==> config.mk <==
export PLATFORM = asap7
export DESIGN_NAME = mem_port_arbiter
export DESIGN_NICKNAME = d
export VERILOG_FILES = /design/src/rtl/mem_port_arbiter.sv
export SDC_FILE = /design/constraint.sdc
export NUM_CORES = 1
export LEC_CHECK = 0
export ABC_AREA = 1
export BUFFER_PORTS_ARGS = -buffer_cell BUFx2_ASAP7_75t_R
export CAP_MARGIN = 20
export CELL_PAD_IN_SITES_DETAIL_PLACEMENT = 1
export CELL_PAD_IN_SITES_GLOBAL_PLACEMENT = 1
export CORE_AREA = 1.5 1.5 20.8 21
export CORNER = TC
export CTS_CLUSTER_DIAMETER = 10
export DETAILED_ROUTE_END_ITERATION = 10
export DIE_AREA = 0 0 22.3 22.5
export HOLD_SLACK_MARGIN = 10.0
export PLACE_DENSITY_LB_ADDON = 0.1
export SLEW_MARGIN = 30
export SYNTH_ARGS = -nofsm -noshare
export SYNTH_HDL_FRONTEND = slang
export SYNTH_SLANG_ARGS = --single-unit
==> constraint.sdc <==
# times in ps, capacitances in fF
create_clock -name clk -period 1140 [get_ports clk]
set_input_delay 114 -clock clk [delete_from_list [all_inputs] [get_ports clk]]
set_output_delay 114 -clock clk [all_outputs]
set_load 1 [all_outputs]
==> src/rtl/mem_port_arbiter.sv <==
// Two-requester arbiter sharing one combinational memory port.
// Round-robin grant, fixed strobe length, registered read data and ack.
module mem_port_arbiter #(
  parameter int DATA_W      = 32,
  parameter int ADDR_W      = 32,
  parameter int WAIT_CYCLES = 1
) (
  input  logic              clk,
  input  logic              reset,
  input  logic              m0_req,
  input  logic              m0_we,
  input  logic [ADDR_W-1:0] m0_addr,
  input  logic [DATA_W-1:0] m0_wdata,
  output logic [DATA_W-1:0] m0_rdata,
  output logic              m0_ack,
  input  logic              m1_req,
  input  logic              m1_we,
  input  logic [ADDR_W-1:0] m1_addr,
  input  logic [DATA_W-1:0] m1_wdata,
  output logic [DATA_W-1:0] m1_rdata,
  output logic              m1_ack,
  output logic [ADDR_W-1:0] mem_dir,
  output logic [DATA_W-1:0] mem_data_in,
  output logic              mem_rd,
  output logic              mem_wd,
  input  logic [DATA_W-1:0] mem_data_out,
  output logic [1:0]        grant
);

  generate
    if (WAIT_CYCLES < 1) begin : g_bad_wait
      $error("mem_port_arbiter: WAIT_CYCLES must be >= 1");
    end
  endgenerate

  localparam int CW = (WAIT_CYCLES > 1) ? $clog2(WAIT_CYCLES) : 1;

  typedef enum logic [1:0] {
    IDLE,
    ACCESS,
    DONE
  } state_t;

  state_t            state_q;
  logic [CW-1:0]     cnt_q;
  logic              we_q;
  logic              last_q;
  logic [ADDR_W-1:0] dir_q;
  logic [DATA_W-1:0] wdat_q;
  logic              rd_q;
  logic              wd_q;
  logic [1:0]        ack_q;
  logic [1:0]        grant_q;
  logic [DATA_W-1:0] rdata0_q;
  logic [DATA_W-1:0] rdata1_q;

  logic              pick1;
  logic              any_req;
  logic              sel_we;
  logic [ADDR_W-1:0] sel_addr;
  logic [DATA_W-1:0] sel_wdata;

  // On a tie the requester that did not win last time is picked.
  always_comb begin
    pick1     = m1_req && (!m0_req || !last_q);
    any_req   = m0_req || m1_req;
    sel_we    = pick1 ? m1_we    : m0_we;
    sel_addr  = pick1 ? m1_addr  : m0_addr;
    sel_wdata = pick1 ? m1_wdata : m0_wdata;
  end

  always_ff @(posedge clk or posedge reset) begin
    if (reset) begin
      state_q  <= IDLE;
      cnt_q    <= '0;
      we_q     <= 1'b0;
      last_q   <= 1'b1;
      dir_q    <= '0;
      wdat_q   <= '0;
      rd_q     <= 1'b0;
      wd_q     <= 1'b0;
      ack_q    <= 2'b00;
      grant_q  <= 2'b00;
      rdata0_q <= '0;
      rdata1_q <= '0;
    end else begin
      unique case (state_q)
        IDLE: begin
          ack_q   <= 2'b00;
          grant_q <= 2'b00;
          if (any_req) begin
            dir_q   <= sel_addr;
            wdat_q  <= sel_wdata;
            we_q    <= sel_we;
            rd_q    <= ~sel_we;
            wd_q    <= sel_we;
            grant_q <= pick1 ? 2'b10 : 2'b01;
            last_q  <= pick1;
            cnt_q   <= CW'(WAIT_CYCLES - 1);
            state_q <= ACCESS;
          end
        end
        ACCESS: begin
          if (cnt_q == '0) begin
            rd_q    <= 1'b0;
            wd_q    <= 1'b0;
            ack_q   <= grant_q;
            state_q <= DONE;
            if (!we_q) begin
              if (grant_q[1]) rdata1_q <= mem_data_out;
              else            rdata0_q <= mem_data_out;
            end
          end else begin
            cnt_q <= cnt_q - 1'b1;
          end
        end
        DONE: begin
          ack_q   <= 2'b00;
          grant_q <= 2'b00;
          state_q <= IDLE;
        end
        default: state_q <= IDLE;
      endcase
    end
  end

  assign mem_dir     = dir_q;
  assign mem_data_in = wdat_q;
  assign mem_rd      = rd_q;
  assign mem_wd      = wd_q;
  assign m0_ack      = ack_q[0];
  assign m1_ack      = ack_q[1];
  assign m0_rdata    = rdata0_q;
  assign m1_rdata    = rdata1_q;
  assign grant       = grant_q;

endmodule

==> results of run 1 <==
power by group through the flow:
stage	Clock, mW	Combinational (mW)	Sequential [mW]
CTS	0.155	0.433	0.278
detailed placement	0	0.432	0.281
finish	0.151	0.432	0.277
global placement	0	0.428	0.280
global route	0.160	0.463	0.281
floorplan	0	0.319	0.275
worst reg2reg max path, delay by kind of cell, from the launching register on:
family / cells / stage delay, ps
and+or+nand+nor: 3 / 154
DFF: 1 / 87
AOI/OAI and AO/OA: 1 / 11
buffers and inverters: 2 / 191
path summary, 6_finish.rpt:
check	endpoint	slack (ps)	cells past startpoint
min in group clk	mem_data_in[5]$_DFFE_PP0P_	49	3
max in group asynchronous	mem_data_in[16]$_DFFE_PP0P_	922	6
min reg2reg	ack_q[0]$_DFFE_PP0P_	68	2
max	mem_dir[31]$_DFFE_PP0P_	675	6
min	m0_rdata[20]$_DFFE_PP0P_	33	2
max reg2reg	mem_dir[31]$_DFFE_PP0P_	675	6
per-layer routing:
metal  vias up  part of all wire  track usage
M1        3076                 -            -
M2        4286              0.37        0.152
M3         455              0.42        0.134
M4         172              0.13       0.0557
M5           0             0.080       0.0366
M6           0                 0            0
M7           -                 0            0
Yosys cell counts (all sizes together):
cell       count
OA21           1
NOR2         166
NAND2         76
NAND3          1
INV          144
BUF           45
AOI21         34
DFFASRHQN    138
OAI21        134
AO21          33
TIEHI          1
AO22           2
cell usage in the layout, fill, tap and decap left out, types with 2 or more instances in the layout:
| cell | instances |
|---|---|
| BUFx10 | 21 |
| TIEHIx1 | 138 |
| AO21x1 | 33 |
| NAND2x2 | 40 |
| BUFx2 | 302 |
| OAI21x1 | 134 |
| AOI21x1 | 34 |
| INVx1 | 141 |
| NAND2x1 | 36 |
| BUFx12f | 3 |
| NOR2x2 | 3 |
| DFFASRHQNx1 | 138 |
| BUFx6f | 3 |
| INVx4 | 2 |
| NOR2x1 | 163 |
| BUFx8 | 4 |
| BUFx3 | 7 |
| INVx3 | 3 |
| BUFx16f | 6 |
| AO22x1 | 2 |
area by class of cell:
type / instances / area (um2)
Multi-Input combinational cell: 447 / 46.8
Sequential cell: 138 / 52.3
Inverter: 144 / 6.40
Timing Repair Buffer: 320 / 26.2
Clock buffer: 29 / 5.31
Tap cell: 142 / 4.14
Clock inverter: 3 / 0.219
Fill cell: 2355 / 222
Tie cell: 138 / 6.04
per-stage QoR:
stage	total power [mW]	utilization	area [um2]	std cells	hold slack, ps
5_1_grt	0.904	0.399	147	1361	26.1
2_1_floorplan	0.594	-	116	912	61.3
4_1_cts	0.866	0.391	145	1352	44.3
3_3_place_gp	0.709	0.374	138	1316	69.5
6_report	0.860	0.399	147	1361	33.4
3_5_place_dp	0.713	0.376	139	1320	69.4
flip-flops by register name, indices dropped and copies added, names as in the netlist:
signal       flops
mem_rd           1
m1_rdata        32
m0_rdata        32
we_q             1
mem_wd           1
mem_dir         32
last_q           1
state_q          2
grant            2
ack_q            2
mem_data_in     32
cells by family after synthesis:
kind of cell / Yosys count / synth area share
AND/OR/NAND/NOR: 243 / 0.218
AO/OA/AOI/OAI: 204 / 0.208
buffers and inverters: 189 / 0.0985
flip-flops: 138 / 0.476
other: 1 / 0.000398
==> metrics.csv, run 1 <==
metric,value,unit
Worst Tran Pin Value,187,ps
WL per Instance,2.27,um
combinational power share,0.502,
Critical Path Slowest Stage Cell,BUFx3,
Synth Instances,775,
clk_skew,5.22,ps
DR pass1 iterations,4,
gr usage total,0.0759,
ranking of synthesized cells by area,"DFFASRHQNx1, OAI21x1, NOR2x1",
register area share after synthesis,0.476,
clock-pin slew on the worst setup and hold paths,15,ps
CTS H-Tree Depth,4,
Worst Path Required,1204,ps
detailed-route DRC error count,0,
Syn Std Cell Area,110,um2
CTS sink cnt,138,
Pint,0.520,mW
Resize count post-CTS,0,
M2 WL,1130,um
CP Capture Type,register,
port bufs,299,
# Post-CTS Setup Buffers,0,
clock power share,0.176,
"Arr. time, crit path",528,ps
wire length of the first global-routing pass,4710,um
Root Driver,BUFx4,
HPWL Detailed,2360,um
power per cell area,5830,mW/mm2
Die H,22.5,um
max frequency,2150,MHz
M4 Wirelength,402,um
clock buffers created by TritonCTS,17,
routed wl M3,1310,um
Yosys warning count,1,
worst ir drop on vdd,1.07,mV
"Hold Vio Cnt, Final",0,
vias per cell,5.87,
total core area,370,um2
"Cell Chain, Critical Path",NAND2x1 > NOR2x2 > INVx4 > BUFx3 > NAND2x2 > OAI21x1,
Tcrit/Tclk final,0.408,
Ant. Diodes,0,
Die ar.,502,um2
largest net degree at the start of global routing,78,
Post-CTS Hold Fix Bufs,0,
largest fanout on the critical path,29,
library cells used by synthesis,19,
layout cell share with drive strength beyond 1,0.328,
worst skew pair latency,86,ps
max incr delay on CP,98,ps
post-route minimum period,465,ps
MaxCap Viol Count,0,
Crit Path Class,register to register,
Boundary Pins,300,
syn_area_per_cell,0.142,um2
count of pins over their slew limit,0,
Die X,22.3,um
global placer's final weighted congestion,0.533,
total number of vias,7989,
"Remaining Overflow, GRT",0,
dominant cell type by area after synthesis,DFFASRHQNx1,
Sw Share,0.396,
DR iter-0 viols,45,
# setup viols final,0,
Hold/Removal Path Class,primary input to async pin,
Nets,1372,
pre-CTS setup slack,574,ps
synthesized flop and latch total,138,
crit path launch,state_q[0]$_DFFE_PP0P_,
Sum Neg Setup Slack,0,ps
CTS tree,done,
"Buf+Inv Stages, Crit Path",2,
RSZ-0062 raised after global routing,no,
Yosys top cell area share,0.476,
startpoint types,register,
vias in the first global route,7922,
Leak,97.1,nW
FP Rows,71,
Flop pwr share,0.322,
Synth-to-Final Area Change,34.0,%
slew margin rel.,0.414,
r2r startpoint,state_q[0]$_DFFE_PP0P_,
sw power,0.341,mW
starting density of the core,0.298,
Total Wirelength,3090,um
Final WS setup,675,ps
outcome,finished clean,
cell family with most CP delay,buffers and inverters,
CTS Buffer Depth,2,
"antenna viol nets, final",0,
No activity file was read; power rests on OpenSTA's default activity.
==> run 2, diff against run 1 <==
Clock period 1140 ps to 430 ps, I/O delays scaled along.
==> metrics.csv, run 2 (synthesis results as in run 1) <==
metric,value,unit,change
outcome,finished clean,,unchanged
count of pins over their slew limit,0,,unchanged
DR pass1 iterations,4,,unchanged
Total Wirelength,3670,um,was 3090 um
post-layout util,0.485,,was 0.399
vias per cell,5.60,,was 5.87
CTS tree,done,,unchanged
Die H,22.5,um,unchanged
WL per Instance,2.02,um,was 2.27 um
Synth-to-Final Area Change,63.0,%,was 34.0%
reg2reg setup slack,82,ps,was 675 ps
largest fanout on the critical path,34,,was 29
Pint,1.51,mW,was 0.520 mW
worst ir drop on vdd,3.49,mV,was 1.07 mV
detailed-route DRC error count,0,,unchanged
FP Rows,71,,unchanged
wire length of the first global-routing pass,5220,um,was 4710 um
max frequency,2870,MHz,was 2150 MHz
Die ar.,502,um2,unchanged
clk_skew,4.44,ps,was 5.22 ps
Worst Tran Pin Value,201,ps,was 187 ps
Flop pwr share,0.295,,was 0.322
clock buffers created by TritonCTS,17,,unchanged
crit path launch,state_q[0]$_DFFE_PP0P_,,unchanged
gr usage total,0.0835,,was 0.0759
"antenna viol nets, final",0,,unchanged
hold_sp,m0_addr[3],,
clock-pin slew on the worst setup and hold paths,15,ps,about the same
CP Capture Type,register,,unchanged
starting density of the core,0.298,,unchanged
Tcrit/Tclk final,0.809,,was 0.408
"Arr. time, crit path",426,ps,was 528 ps
MaxCap Viol Count,0,,unchanged
r2r startpoint,state_q[0]$_DFFE_PP0P_,,unchanged
Reg area,52.3,um2,unchanged
clock power share,0.154,,was 0.176
Die X,22.3,um,unchanged
Boundary Pins,300,,unchanged
Nets,1833,,was 1372
layout cell share with drive strength beyond 1,0.511,,was 0.328
"Remaining Overflow, GRT",0,,unchanged
"Hold Vio Cnt, Final",0,,unchanged
Worst Path Required,508,ps,was 1204 ps
Sw Share,0.390,,was 0.396
max incr delay on CP,87,ps,was 98 ps
"commonest cells after routing, fill and taps aside","BUFx2, NOR2x1, INVx1, DFFASRHQNx1, TIEHIx1",,unchanged
CTS Buffer Depth,2,,unchanged
Multi-input gate area,46.8,um2,unchanged
HPWL Detailed,2430,um,was 2360 um
Critical Path Slowest Stage Cell,DFFASRHQNx1,,was BUFx3
power per cell area,13800,mW/mm2,was 5830 mW/mm2
Crit Path Class,register to register,,unchanged
Fill cells,2762,,was 2355
post-route minimum period,348,ps,was 465 ps
RSZ-0062 raised after global routing,no,,unchanged
Ant. Diodes,0,,unchanged
"Cell Chain, Critical Path",NAND2x1 > NOR2x2 > BUFx6f > BUFx24 > BUFx24 > OAI21x1 > OAI21x1 > BUFx2,,was NAND2x1 > NOR2x2 > INVx4 > BUFx3 > NAND2x2 > OAI21x1
worst skew pair latency,85,ps,was 86 ps
CTS H-Tree Depth,4,,unchanged
# setup viols final,0,,unchanged
global placer's final weighted congestion,0.537,,was 0.533
Root Driver,BUFx4,,unchanged
slew margin rel.,0.371,,was 0.414
largest net degree at the start of global routing,70,,was 78
vias in the first global route,9647,,was 7922
combinational power share,0.551,,was 0.502
port bufs,299,,unchanged
Leak,127,nW,was 97.1 nW
Sum Neg Setup Slack,0,ps,unchanged
Hold/Removal Path Class,primary input to register,,was primary input to async pin
total number of vias,10200,,was 7989
CTS sink cnt,138,,unchanged
"commonest non-fill, non-tap cell in the layout",BUFx2,,unchanged
DR iter-0 viols,116,,was 45
total core area,370,um2,unchanged
sw power,0.967,mW,was 0.341 mW
startpoint types,register,,unchanged
[run 2: cell types whose count changed in the layout (fill, tap and decap cells not counted), moves of 3 or more]
| cell | previous run | this run |
|---|---|---|
| INVx3 | 3 | 0 |
| BUFx12f | 3 | 0 |
| BUFx2 | 302 | 761 |
| BUFx3 | 7 | 12 |
| BUFx16f | 6 | 0 |
| BUFx6f | 3 | 9 |
[run 2: stage by stage]
| stage | cell area [um2] | instances | power [mW] | hold slack [ps] | setup WS [ps] |
|---|---|---|---|---|---|
| 6_report | 179 | 1818 | 2.48 | 14.7 | 82.1 |
| 5_1_grt | 179 | 1818 | 2.59 | 9.25 | 71.4 |
| 4_1_cts | 165 | 1629 | 2.43 | -24.6 | 113 |
| 3_5_place_dp | 140 | 1329 | 1.89 | 66.5 | 127 |
| 3_3_place_gp | 140 | 1329 | 1.89 | 66.5 | 130 |
| 2_1_floorplan | 116 | 912 | 1.57 | 48.9 | 123 |
[run 2: area by class of cell]
class | instances | area share
repair buffers | 781 | 0.326
flip-flops and latches | 138 | 0.292
multi-input cells | 447 | 0.261
inverters | 144 | 0.0357
tie cells | 138 | 0.0337
clock buffers | 28 | 0.0283
well taps | 142 | 0.0231
[run 2: path summary, 6_finish.rpt]
check	cells past startpoint	endpoint
setup / recovery	8	mem_dir[1]$_DFFE_PP0P_
hold / removal	5	mem_dir[3]$_DFFE_PP0P_
setup reg to reg	8	mem_dir[1]$_DFFE_PP0P_
hold reg to reg	1	last_q$_DFFE_PP1P_
max in group asynchronous	5	m1_rdata[8]$_DFFE_PP0P_
min in group asynchronous	4	mem_dir[9]$_DFFE_PP0P_
[run 2: timing repair]
| action | CTS | global route |
|---|---|---|
| setup endpoints to repair | 0 | 0 |
| gates resized for setup | 0 | 0 |
| setup buffers | 0 | 0 |
| hold buffers | 272 | 187 |
| endpoints found under the hold margin | 196 | 173 |
[run 2: worst max-delay path: cells and delay by family (launching register included)]
family	cells	cell delay, ps
buffers and inverters	4	129
DFF	1	87
AOI/OAI and AO/OA	2	27
and+or+nand+nor	2	62
[run 2: power groups by stage]
stage / combinational (mW) / sequential [mW] / clock (mW)
after floorplan: 0.845 / 0.727 / 0
after global placement: 1.15 / 0.738 / 0
after detailed placement: 1.15 / 0.739 / 0
after CTS: 1.31 / 0.731 / 0.389
after global routing: 1.45 / 0.742 / 0.401
final: 1.36 / 0.731 / 0.382
[run 2: routing by layer]
layer  vias up  GRT usage  wire [um]
M7           -          0          0
M6           0          0          0
M5           0     0.0345        189
M4         181     0.0513        384
M3         535      0.164       1790
M2        5474      0.161       1310
M1        3994          -          -
